[config.mk]
export PLATFORM = asap7
export DESIGN_NAME = wm_cycle_sequencer_flat
export DESIGN_NICKNAME = d
export VERILOG_FILES = /design/src/rtl/wm_cycle_sequencer_if.sv /design/src/rtl/wm_cycle_sequencer.sv /design/src/flat_wrapper.sv
export SDC_FILE = /design/constraint.sdc
export NUM_CORES = 1
export LEC_CHECK = 0
export BUFFER_PORTS_ARGS = -buffer_cell BUFx4_ASAP7_75t_R
export CORE_UTILIZATION = 37
export CORNER = WC
export CTS_BUF_LIST = BUFx16f_ASAP7_75t_R
export DETAILED_ROUTE_END_ITERATION = 12
export GPL_TIMING_DRIVEN = 0
export PLACE_DENSITY = 0.61
export SYNTH_ARGS = -nofsm -noshare
export SYNTH_HDL_FRONTEND = slang
export SYNTH_SLANG_ARGS = --single-unit
[constraint.sdc]
# times in ps, capacitances in fF
create_clock -name clk -period 640 [get_ports clk]
set_clock_uncertainty 20 [all_clocks]
set_input_delay 64 -clock clk [delete_from_list [all_inputs] [get_ports clk]]
set_output_delay 64 -clock clk [all_outputs]
set_load 0.5 [all_outputs]
[src/rtl/wm_cycle_sequencer_if.sv]
// rtl/wm_cycle_sequencer_if.sv - Programme control and status bundle for the wash cycle sequencer.
// The door_closed/door_locked pair exists only when WM_DOOR_LOCK_EN is defined.
interface wm_cycle_sequencer_if #(
    parameter int TW = 5
);
    logic          start;
    logic          pause;
    logic          abort;
    logic [TW-1:0] wash_time;
    logic [TW-1:0] rinse_time;
    logic [TW-1:0] spin_time;
    logic          busy;
    logic [2:0]    phase;
    logic [TW-1:0] phase_remaining;
    logic [TW+2:0] remaining;
    logic          motor_on;
    logic          water_valve;
    logic          done;
`ifdef WM_DOOR_LOCK_EN
    logic          door_closed;
    logic          door_locked;

    modport master (
        output start, pause, abort, wash_time, rinse_time, spin_time, door_closed,
        input  busy, phase, phase_remaining, remaining, motor_on, water_valve, done, door_locked
    );
    modport slave (
        input  start, pause, abort, wash_time, rinse_time, spin_time, door_closed,
        output busy, phase, phase_remaining, remaining, motor_on, water_valve, done, door_locked
    );
`else
    modport master (
        output start, pause, abort, wash_time, rinse_time, spin_time,
        input  busy, phase, phase_remaining, remaining, motor_on, water_valve, done
    );
    modport slave (
        input  start, pause, abort, wash_time, rinse_time, spin_time,
        output busy, phase, phase_remaining, remaining, motor_on, water_valve, done
    );
`endif
endinterface

[src/rtl/wm_cycle_sequencer.sv]
// rtl/wm_cycle_sequencer.sv - WASH/RINSE/SPIN sequencer with minute prescaler and registered actuators.
// Optional door interlock enabled by defining WM_DOOR_LOCK_EN.
module wm_cycle_sequencer #(
    parameter int TICK_DIV = 4,
    parameter int TW       = 5
) (
    input  logic                  clk,
    input  logic                  rst,
    wm_cycle_sequencer_if.slave   bus
);
    localparam int PW = $clog2(TICK_DIV);
    localparam logic [PW-1:0] PRESC_LAST = PW'(TICK_DIV - 1);

    typedef enum logic [2:0] {
        S_IDLE  = 3'd0,
        S_WASH  = 3'd1,
        S_RINSE = 3'd2,
        S_SPIN  = 3'd3,
        S_DONE  = 3'd4
    } state_t;

    state_t        state, next_state;
    logic [TW-1:0] wash_q, rinse_q, spin_q, prem;
    logic [TW+2:0] rem;
    logic [PW-1:0] presc;
    logic [2:0]    phase_q;
    logic          busy_q, motor_q, valve_q, done_q, door_locked_q;
    logic          running, next_running, door_ok, hold_in, go, adv, tick, last;

    // First later phase with a nonzero time; zero-time phases are skipped entirely.
    function automatic state_t next_phase(state_t cur, logic [TW-1:0] w, logic [TW-1:0] r,
                                          logic [TW-1:0] s);
        if (cur == S_IDLE && w != '0) return S_WASH;
        if ((cur == S_IDLE || cur == S_WASH) && r != '0) return S_RINSE;
        if (cur != S_SPIN && s != '0) return S_SPIN;
        return S_DONE;
    endfunction

    function automatic logic [TW-1:0] time_of(state_t st, logic [TW-1:0] w, logic [TW-1:0] r,
                                              logic [TW-1:0] s);
        case (st)
            S_WASH:  return w;
            S_RINSE: return r;
            S_SPIN:  return s;
            default: return '0;
        endcase
    endfunction

    always_comb begin
        running = (state == S_WASH) || (state == S_RINSE) || (state == S_SPIN);
`ifdef WM_DOOR_LOCK_EN
        door_ok = bus.door_closed;
        hold_in = bus.pause || !bus.door_closed;
`else
        door_ok = 1'b1;
        hold_in = bus.pause;
`endif
        go   = (state == S_IDLE) && bus.start && !bus.abort && door_ok;
        adv  = running && !bus.abort && !hold_in;
        tick = adv && (presc == PRESC_LAST);
        last = tick && (prem <= TW'(1));
        next_state = state;
        case (state)
            S_IDLE:                 if (go) next_state = next_phase(S_IDLE, bus.wash_time,
                                                                    bus.rinse_time, bus.spin_time);
            S_WASH, S_RINSE, S_SPIN: begin
                if (bus.abort)  next_state = S_IDLE;
                else if (last)  next_state = next_phase(state, wash_q, rinse_q, spin_q);
            end
            default:                next_state = S_IDLE;
        endcase
        next_running = (next_state == S_WASH) || (next_state == S_RINSE) || (next_state == S_SPIN);
    end

    always_ff @(posedge clk) begin
        if (rst) begin
            state         <= S_IDLE;
            wash_q        <= '0;
            rinse_q       <= '0;
            spin_q        <= '0;
            prem          <= '0;
            rem           <= '0;
            presc         <= '0;
            phase_q       <= '0;
            busy_q        <= 1'b0;
            motor_q       <= 1'b0;
            valve_q       <= 1'b0;
            done_q        <= 1'b0;
            door_locked_q <= 1'b0;
        end else begin
            state         <= next_state;
            phase_q       <= next_state;
            busy_q        <= next_running;
            done_q        <= (next_state == S_DONE);
            door_locked_q <= next_running || (next_state == S_DONE);
            motor_q       <= ((next_state == S_WASH) || (next_state == S_SPIN)) && !hold_in;
            valve_q       <= ((next_state == S_WASH) || (next_state == S_RINSE)) && !hold_in;
            if (go) begin
                wash_q  <= bus.wash_time;
                rinse_q <= bus.rinse_time;
                spin_q  <= bus.spin_time;
                rem     <= (TW+3)'(bus.wash_time) + (TW+3)'(bus.rinse_time)
                         + (TW+3)'(bus.spin_time);
                prem    <= time_of(next_state, bus.wash_time, bus.rinse_time, bus.spin_time);
                presc   <= '0;
            end else if (!next_running) begin
                rem   <= '0;
                prem  <= '0;
                presc <= '0;
            end else if (adv) begin
                if (tick) begin
                    presc <= '0;
                    rem   <= rem - 1'b1;
                    prem  <= last ? time_of(next_state, wash_q, rinse_q, spin_q) : prem - 1'b1;
                end else begin
                    presc <= presc + 1'b1;
                end
            end
        end
    end

    assign bus.busy            = busy_q;
    assign bus.phase           = phase_q;
    assign bus.phase_remaining = prem;
    assign bus.remaining       = rem;
    assign bus.motor_on        = motor_q;
    assign bus.water_valve     = valve_q;
    assign bus.done            = done_q;
`ifdef WM_DOOR_LOCK_EN
    assign bus.door_locked     = door_locked_q;
`else
    logic unused_lock;
    assign unused_lock = door_locked_q;
`endif
endmodule
[src/flat_wrapper.sv]
// flat-port wrapper written by rule: the top's interface ports become plain ports
module wm_cycle_sequencer_flat 
#(
    parameter int TICK_DIV = 4,
    parameter int TW       = 5
)
  (clk, rst, bus_start, bus_pause, bus_abort, bus_wash_time, bus_rinse_time, bus_spin_time, bus_busy, bus_phase, bus_phase_remaining, bus_remaining, bus_motor_on, bus_water_valve, bus_done);
  wm_cycle_sequencer_if #(.TW(TW)) bus_i ();
  input  logic clk;
  input  logic rst;
  input wire logic [$bits(bus_i.start)-1:0] bus_start;
  input wire logic [$bits(bus_i.pause)-1:0] bus_pause;
  input wire logic [$bits(bus_i.abort)-1:0] bus_abort;
  input wire logic [$bits(bus_i.wash_time)-1:0] bus_wash_time;
  input wire logic [$bits(bus_i.rinse_time)-1:0] bus_rinse_time;
  input wire logic [$bits(bus_i.spin_time)-1:0] bus_spin_time;
  output wire logic [$bits(bus_i.busy)-1:0] bus_busy;
  output wire logic [$bits(bus_i.phase)-1:0] bus_phase;
  output wire logic [$bits(bus_i.phase_remaining)-1:0] bus_phase_remaining;
  output wire logic [$bits(bus_i.remaining)-1:0] bus_remaining;
  output wire logic [$bits(bus_i.motor_on)-1:0] bus_motor_on;
  output wire logic [$bits(bus_i.water_valve)-1:0] bus_water_valve;
  output wire logic [$bits(bus_i.done)-1:0] bus_done;
  assign bus_i.start = bus_start;
  assign bus_i.pause = bus_pause;
  assign bus_i.abort = bus_abort;
  assign bus_i.wash_time = bus_wash_time;
  assign bus_i.rinse_time = bus_rinse_time;
  assign bus_i.spin_time = bus_spin_time;
  assign bus_busy = bus_i.busy;
  assign bus_phase = bus_i.phase;
  assign bus_phase_remaining = bus_i.phase_remaining;
  assign bus_remaining = bus_i.remaining;
  assign bus_motor_on = bus_i.motor_on;
  assign bus_water_valve = bus_i.water_valve;
  assign bus_done = bus_i.done;
  wm_cycle_sequencer #(.TICK_DIV(TICK_DIV), .TW(TW)) u_core (.clk(clk), .rst(rst), .bus(bus_i));
endmodule
# After elaboration in Yosys (flattened, before gate mapping)
# Cells that the tools add are included.
# word_totals
register_bits	37
latch_bits	0
ramBits	0
mem_bits_ro	0
in_bits	20
output_inout_bits	20
elab_cells	113
memories	0
# op_classes
add_sub_neg	5
multipliers	0
div	0
n_lt_le_gt_ge	1
eq_ne	11
n_shift	0
mux	55
bitwise	1
n_reduce_logical	29
# ops
op	count
3-bit 2-to-1 mux	15
8-bit 2-to-1 mux	4
5-bit case mux with 3 select lines	2
5-bit nonzero test	6
1-bit 2-to-1 mux	27
5-bit 2-to-1 mux	5
3-bit by 2-bit == test with 1-bit output (second input constant)	4
1-bit logical AND	11
8-bit by 5-bit adder with 8-bit output	1
8-bit by 1-bit subtractor with 8-bit output (second input constant)	1
5-bit by 5-bit adder with 6-bit output	1
3-bit by 1-bit == test with 1-bit output (second input constant)	2
1-bit logical OR	6
3-bit inequality test (second input constant)	2
3-bit case mux with 2 select lines	1
3-bit OR reduction	2
5-bit by 1-bit <= comparator with 1-bit output (second input constant)	1
5-bit by 1-bit subtractor with 5-bit output (second input constant)	1
3-bit == test (second input constant)	1
3-bit zero test	1
3-bit by 2-bit inequality test with 1-bit output (second input constant)	1
2-bit by 1-bit adder with 2-bit output (second input constant)	1
2-bit == test (second input constant)	1
1-bit zero test	2
3 further kinds	3

# Longest topological paths before layout
# Gate-level depths: netlist of the first run.
# logic_depth
depth_word	32
mapped_depth	14
ltp_nobuf	13

# Worst setup path after synthesis of the first run
# Ideal clock, no wire load.
# synth_path
kind	input -> register
from	input bus_rinse_time[0]
to	register u_core.rem[5] (netlist: u_core.bus.remaining[5])
setup_ps	8.5
t_arrival_ps	604.9
required_ps	611.5
setup_slack_ps	6.6
stages	12
n_path_buf	1
cell_sequence	AND2x2 -> FAx1 -> INVx1 -> FAx1 -> FAx1 -> FAx1 -> FAx1 -> XOR2x2 -> NAND2x1 -> OAI21x1 -> OA211x2 -> BUFx2
# synth_via
elab_chain_cells	14
word_cells_on_any_way	24
classes_between	add/sub: 2; eq/ne: 5; mux: 13; reduce/logical: 4
# synth_lines
element	line_no	rtl
start, declared	flat_wrapper.sv:15	input wire logic [$bits(bus_i.rinse_time)-1:0] bus_rinse_time;
5-bit nonzero test	wm_cycle_sequencer.sv:34	if ((cur == S_IDLE || cur == S_WASH) && r != '0) return S_RINSE;
1-bit 2-to-1 mux (2 in series)	wm_cycle_sequencer.sv:34	
1-bit 2-to-1 mux	wm_cycle_sequencer.sv:64	S_IDLE: if (go) next_state = next_phase(S_IDLE, bus.wash_time,
1-bit 2-to-1 mux	wm_cycle_sequencer.sv:63	case (state)
3-bit 2-to-1 mux	wm_cycle_sequencer.sv:35	if (cur != S_SPIN && s != '0) return S_SPIN;
3-bit 2-to-1 mux	wm_cycle_sequencer.sv:34	
3-bit 2-to-1 mux	wm_cycle_sequencer.sv:64	
3-bit case mux with 2 select lines	wm_cycle_sequencer.sv:63	
3-bit by 1-bit == test with 1-bit output / 3-bit by 2-bit == test with 1-bit output (equally long branches)	wm_cycle_sequencer.sv:72	next_running = (next_state == S_WASH) || (next_state == S_RINSE) || (next_state == S_SPIN);
1-bit logical OR (2 in series)	wm_cycle_sequencer.sv:72	
3-bit inequality test (no line) / 8-bit 2-to-1 mux (equally long branches)	--	
2-bit AND reduction (no line) / 8-bit 2-to-1 mux (equally long branches)	--	
end signal, assigned	wm_cycle_sequencer.sv:102	rem <= (TW+3)'(bus.wash_time) + (TW+3)'(bus.rinse_time)
end signal, assigned	wm_cycle_sequencer.sv:113	rem <= rem - 1'b1;
end, declared	wm_cycle_sequencer.sv:24	logic [TW+2:0] rem;
# Parallel ways exist; a longest one is shown, timed or not. The select of a mux whose other input is x is not followed.
# A chain may end at the register's enable or synchronous reset.

# Worst setup path after layout of the first run
# layout_path
from	input bus_wash_time[0]
to	register u_core.rem[6] (netlist: u_core.bus.remaining[6])
# layout_via
elab_chain_cells	12
word_cells_on_any_way	19
classes_between	add/sub: 2; eq/ne: 5; mux: 8; reduce/logical: 4
# layout_lines
element	line_no	rtl
start, declared	flat_wrapper.sv:14	input wire logic [$bits(bus_i.wash_time)-1:0] bus_wash_time;
5-bit nonzero test	wm_cycle_sequencer.sv:33	if (cur == S_IDLE && w != '0) return S_WASH;
1-bit 2-to-1 mux	wm_cycle_sequencer.sv:33	
1-bit 2-to-1 mux	wm_cycle_sequencer.sv:64	
1-bit 2-to-1 mux	wm_cycle_sequencer.sv:63	
3-bit 2-to-1 mux	wm_cycle_sequencer.sv:34	
3-bit 2-to-1 mux	wm_cycle_sequencer.sv:64	
3-bit case mux with 2 select lines	wm_cycle_sequencer.sv:63	
3-bit by 1-bit == test with 1-bit output / 3-bit by 2-bit == test with 1-bit output (equally long branches)	wm_cycle_sequencer.sv:72	
1-bit logical OR (2 in series)	wm_cycle_sequencer.sv:72	
3-bit inequality test (no line) / 8-bit 2-to-1 mux (equally long branches)	--	
2-bit AND reduction (no line) / 8-bit 2-to-1 mux (equally long branches)	--	
# Parallel ways exist; a longest one is shown, timed or not. The select of a mux whose other input is x is not followed.

==> results of run 1 <==
[worst register-to-register path, stage by stage, from the launching register on]
cell      delay (ps)
DFFHQNx1          95
AND4x1            62
AND5x2            80
NOR3x1            35
AOI211x1          69
BUFx6f            58
XNOR2x2           58
OR3x1             48
INVx2             12
[how the worst max path moves through the flow]
stage                 startpoint                              endpoint  slack, ps  depth (start not counted)
6_report        bus_wash_time[0]  u_core.bus.remaining[6]$_SDFFE_PP0P_         41                         15
5_1_grt        bus_rinse_time[0]  u_core.bus.remaining[6]$_SDFFE_PP0P_          9                         15
4_1_cts        bus_rinse_time[0]  u_core.bus.remaining[5]$_SDFFE_PP0P_         18                         12
3_5_place_dp   bus_rinse_time[0]  u_core.bus.remaining[5]$_SDFFE_PP0P_        -67                         13
3_3_place_gp   bus_rinse_time[0]  u_core.bus.remaining[5]$_SDFFE_PP0P_        -68                         13
2_1_floorplan  bus_rinse_time[0]  u_core.bus.remaining[5]$_SDFFE_PP0P_          7                         12
[cell families (layout without fill, tap and decap cells)]
| group | after synthesis | in the layout |
|---|---|---|
| DFF | 31 | 31 |
| and+or+nand+nor | 77 | 77 |
| AOI/OAI and AO/OA | 78 | 78 |
| adders and majority gates | 9 | 9 |
| buffers and inverters | 68 | 115 |
| xor gates and xnor gates | 11 | 11 |
[metal layers]
metal  wire length [µm]  share of wire, %
M7                    0                 0
M6                    0                 0
M5                   27               3.6
M4                   70               9.3
M3                  336                45
M2                  319                42
[layout by cell type (no fill, tap or decap), drive strengths merged, types with 7 or more instances in the layout]
cell type and instances:
NOR2 7, OA21 15, OR2 11, FA 7
AND2 7, DFFHQN 31, OA211 18, AND3 7
NAND2 20, AO221 12, BUF 70, AO21 11
INV 45, OR3 7
[per-stage QoR]
step                setup WS [ps]  power (mW)  cell area [µm²]  setup TNS [ps]  cells
floorplan                    6.59      0.0832             33.6               0    274
global placement            -67.7      0.0931             39.4            -110    380
detailed placement          -66.8      0.0932             39.4            -110    380
CTS                          17.7       0.157             41.4               0    389
global route                 8.58       0.161             41.4               0    389
finish                       40.9       0.156             41.4               0    389
[sequential cells by signal, indices dropped and copies added, names as in the netlist]
| register | count |
|---|---|
| u_core.bus.remaining | 8 |
| u_core.bus.phase_remaining | 5 |
| u_core.rinse_q | 5 |
| u_core.spin_q | 5 |
| u_core.bus.phase | 2 |
| u_core.presc | 2 |
| u_core.bus.busy | 1 |
| u_core.bus.done | 1 |
| u_core.bus.motor_on | 1 |
| u_core.bus.water_valve | 1 |
[cell type report]
cell class | count | area [µm²]
fill | 484 | 45.4
multi-input combinational | 175 | 20.6
sequential | 31 | 9.04
timing repair buffer | 40 | 4.02
buffer | 25 | 2.08
tap | 68 | 1.98
inverter | 42 | 1.87
clock buffer | 5 | 1.60
clock inverter | 3 | 0.160
[what timing repair did]
item,in CTS,in global routing
pin swaps,8,3
hold buffers,0,0
setup buffers,2,0
endpoints found under the hold margin,0,0
gates resized for setup,2,0
setup endpoints to repair,1,3
[report_power, final]
group / leakage, nW / switching [mW] / internal [mW] / total (mW)
sequential: 82.3 / 0.00232 / 0.0493 / 0.0517
clock: 37.1 / 0.0200 / 0.0428 / 0.0628
combinational: 429 / 0.0182 / 0.0228 / 0.0414
total: 549 / 0.0405 / 0.115 / 0.156
==> results.toml, run 1 <==
[outcome]
status = "finished, final reports clean"

[timing]
fin_hold_ws_ps = 14.8
finalMaxSlewViolations = 0
finalSetupViolCount = 0
max_freq_mhz = 1670
worstMarginPinSlew_ps = 128
slew_headroom_pct = 60.1
period_share_pct = 93.6
rsz0062_at_grt = "false"
finalHoldViolations = 0
finalCriticalPeriod_ps = 599

[hold_path]
hold_path.startpoint = "rst"
hold_path_class = "input port to register"
hold_depth = 2
min_to = "u_core.bus.remaining[6]$_SDFFE_PP0P_"

[global_routing]
grt_pass1_wl_um = 1240
use_m4_pct = 2.06
globalRoutem3Util_pct = 12.8
grt_util_m2_pct = 17.8
overflow = 0
busiest_layer = "M2"
grt_max_degree = 11
grt_pass1_vias = 2493
gr-usage-all-layers_pct = 7.15

[finish]
fin_nets = 347
utilization_pct = 47.7
antennaDiodeCount = 0
drive_gt1_share_pct = 44.9
area_growth_pct = 23.3

[logic_synthesis]
yosys.area_share.adder_pct = 5.04
yosys_register_bits = 31
synth_area_leader_cell = "DFFHQNx1"
ys_seq_area_share_pct = 26.9
yosysMostFrequentCell = "INVx1"
synth_cells = 274
synth_compound_area_share_pct = 27.3
syn_area_per_cell_um2 = 0.122
synth_comb_area_leader = "compound AO/OA/AOI/OAI gates"
synth_ff_type = "DFFHQNx1"
yosysWarnings = 1
synth_common_cells = "40 x INVx1, 31 x DFFHQNx1, 22 x BUFx2"
yosys-top-cells-area = "DFFHQNx1 27%, OA211x2 6.3%, AO221x1 5.2%"
syn_nets = 301
synth-xor-area-share_pct = 5.26
synth_top_area_share_pct = 26.9
synth_area_um2 = 33.6
async_flop_share_pct = 0
synthSimpleGateAreaFrac_pct = 23.5
ys_types = 36

[clock_tree]
clkLatencyLatePin_ps = 55
cts_buffers = 5
clkSinkCount = 31
cts.path.max_buffers = 2
cts_tree = "done"
htree_levels = 2
clockRootBuffer = "BUFx16f"
path_clk_slew_ps = 13

[setup_path]
startpoint_type = "input port"
r2r_slack_ps = 84
ff2ff_path_depth = 8
cpMaxStageDelayCell = "FAx1"
worst_setup_path_end_kind = "register"
crit_fanout = 5
r2r-end = "u_core.bus.water_valve$_SDFF_PP0_"
slowest_delay_ps = 86
critical_path_class = "input port to register"
path_delay_family = "adder cells"
cp_data_required_time_ps = 651
crit_buf_inv = 5
cp_cell_sequence = "BUFx4 > AND2x4 > FAx1 > INVx1 > FAx1 > INVx1 > FAx1 > INVx1 > FAx1 > FAx1 > BUFx2 > AO21x1 > NAND2x1 > AO21x1 > AOI21x1"
cp.arrival_ps = 611
cp_common_cell = "FAx1"
reg2reg_from = "u_core.bus.phase_remaining[1]$_SDFFE_PP0P_"

[placed_design]
hpwl_um = 591
place_congestion = 0.550
port_buffers = 38

[drt]
route.vias.total = 2666
viasPerCell = 6.85
ant_nets = 0
dr.first_iter.drc_count = 107
wl_per_cell_um = 1.94
routed_wl_um = 754
firstDrtPassIters = 4
drc = 0

[floorplanning]
start_util_pct = 38.7
fp-row-count = 34
core_area_um2 = 86.8
die_area_um2 = 133
die_w_um = 11.5
die_h_um = 11.5
ioPinCount = 40

[flow_run]
cap_violations = 0

[power]
leakage_nw = 549
power_density_nw_per_um2 = 3770
irDropWorstVdd_uv = 1280
Note: power is estimated with default switching activity, not from simulation.
==> inputs of run 2 (changes only) <==
--- a/config.mk
+++ b/config.mk
@@ -11,7 +11,7 @@
 export CTS_BUF_LIST = BUFx16f_ASAP7_75t_R
 export DETAILED_ROUTE_END_ITERATION = 12
 export GPL_TIMING_DRIVEN = 0
-export PLACE_DENSITY = 0.61
+export MAX_ROUTING_LAYER = M5
 export SYNTH_ARGS = -nofsm -noshare
 export SYNTH_HDL_FRONTEND = slang
 export SYNTH_SLANG_ARGS = --single-unit
==> results.toml, run 2 (synthesized netlist as in run 1, its figures left out) <==
[drt]
wl_per_cell_um = 1.97
routed_wl_um = 766
route.vias.total = 2650
dr.first_iter.drc_count = 118
viasPerCell = 6.81
drc = 0
ant_nets = 0
firstDrtPassIters = 4

[global_routing]
grt_pass1_wl_um = 1220
grt_pass1_vias = 2447
overflow = 0
grt_util_m2_pct = 17.8
busiest_layer = "M2"
gr-usage-all-layers_pct = 9.35
use_m4_pct = 1.85
grt_max_degree = 11
globalRoutem3Util_pct = 13.2

[finish]
fin_area_um2 = 41.4
fillers = 443
final_cell_mix = "41 x INVx1, 38 x BUFx4, 31 x DFFHQNx1"
largest_reg_flops = 8
drive_gt1_share_pct = 44.9
mostFrequentLayoutCell = "INVx1"
area_growth_pct = 23.3
fin_nets = 347
antennaDiodeCount = 0

[clock_tree]
clkLatencyLatePin_ps = 55
cts_tree = "done"
holdBufCountCts = 0
clockRootBuffer = "BUFx16f"
clkSinkCount = 31
cts.path.max_buffers = 2
path_clk_slew_ps = 14
cts_buffers = 5
htree_levels = 2

[timing]
max_freq_mhz = 1670
rsz0062_at_grt = "false"
slew_headroom_pct = 59.1
finalCriticalPeriod_ps = 600
finalHoldViolations = 0
finalWorstSetupSlack_ps = 39.5
worstMarginPinSlew_ps = 131
finalSetupViolCount = 0
period_share_pct = 93.8
finalMaxSlewViolations = 0

[hold_path]
hold_path_class = "input port to register"

[setup_path]
critical_path_class = "input port to register"
cp.arrival_ps = 614
cp_data_required_time_ps = 654
startpoint_type = "input port"
worst_setup_path_end_kind = "register"
crit_fanout = 5

[placed_design]
placed_area_um2 = 39.4
port_buffers = 38
place_congestion = 0.594
hpwl_um = 595
place_ws_ps = -73.6

[outcome]
status = "finished, final reports clean"

[floorplanning]
fp-row-count = 34
start_util_pct = 38.7
die_w_um = 11.5
core_area_um2 = 86.8
ioPinCount = 40
die_area_um2 = 133
die_h_um = 11.5

[power]
irDropWorstVdd_uv = 1120
leakage_nw = 549
power_density_nw_per_um2 = 3770

[flow_run]
cap_violations = 0
-- run 2: cell counts in the layout (fill, tap and decap cells not counted) --
Identical to the previous run, type by type.
-- run 2: cell type report --
class                   count  area [µm²]  area share (%)
clock buffers               5        1.60            3.88
clock inverters             3       0.160           0.388
well taps                  68        1.98            4.79
inverters                  42        1.87            4.51
multi-input cells         175        20.6            49.8
flip-flops and latches     31        9.04            21.8
repair buffers             40        4.02            9.73
plain buffers              25        2.08            5.04
-- run 2: power by group --
part / internal, mW / total (mW) / switching (mW) / leakage (nW)
logic: 0.0228 / 0.0414 / 0.0182 / 429
clock network: 0.0428 / 0.0630 / 0.0201 / 37.1
registers: 0.0493 / 0.0517 / 0.00229 / 82.3
-- run 2: worst max-delay path, stage by stage --
cell and delay [ps]:
BUFx4 40, AND2x4 33, FAx1 30, INVx1 28, FAx1 54, FAx1 106
FAx1 62, FAx1 52, XOR2x2 67, NAND2x2 17, AOI21x1 18, OA211x2 41
-- run 2: repair_timing --
action | 4_1_cts | 5_1_grt
gates resized for setup | 2 | 0
setup buffers | 2 | 0
setup endpoints to repair | 1 | 3
pin swaps | 8 | 3
-- run 2: stage by stage --
| stage | cells | TNS, ps | hold slack, ps | power [mW] | utilization [%] |
|---|---|---|---|---|---|
| after detailed placement | 380 | -138 | 73.2 | 0.0933 | 45.4 |
| after global routing | 389 | 0 | 14.9 | 0.160 | 47.7 |
| after floorplan | 274 | 0 | 54.8 | 0.0832 | - |
| after CTS | 389 | 0 | 13.1 | 0.156 | 47.7 |
| final | 389 | 0 | 14.7 | 0.156 | 47.7 |
| after global placement | 380 | -109 | 73.1 | 0.0931 | 45.4 |
-- run 2: layer usage --
layer,vias to the layer above,wire length (µm)
M1,1025,-
M2,1451,337
M3,152,345
M4,22,61
M5,0,22
M6,0,0
M7,-,0
-- run 2: path summary, 6_finish.rpt --
| check | start | slack [ps] | end | cells past startpoint |
|---|---|---|---|---|
| max | bus_wash_time[0] | 40 | u_core.bus.remaining[5]$_SDFFE_PP0P_ | 12 |
| min | rst | 15 | u_core.bus.remaining[6]$_SDFFE_PP0P_ | 2 |
| max reg2reg | u_core.bus.phase[1]$_SDFF_PP0_ | 82 | u_core.bus.water_valve$_SDFF_PP0_ | 8 |
| min reg2reg | u_core.bus.remaining[2]$_SDFFE_PP0P_ | 78 | u_core.bus.remaining[2]$_SDFFE_PP0P_ | 1 |
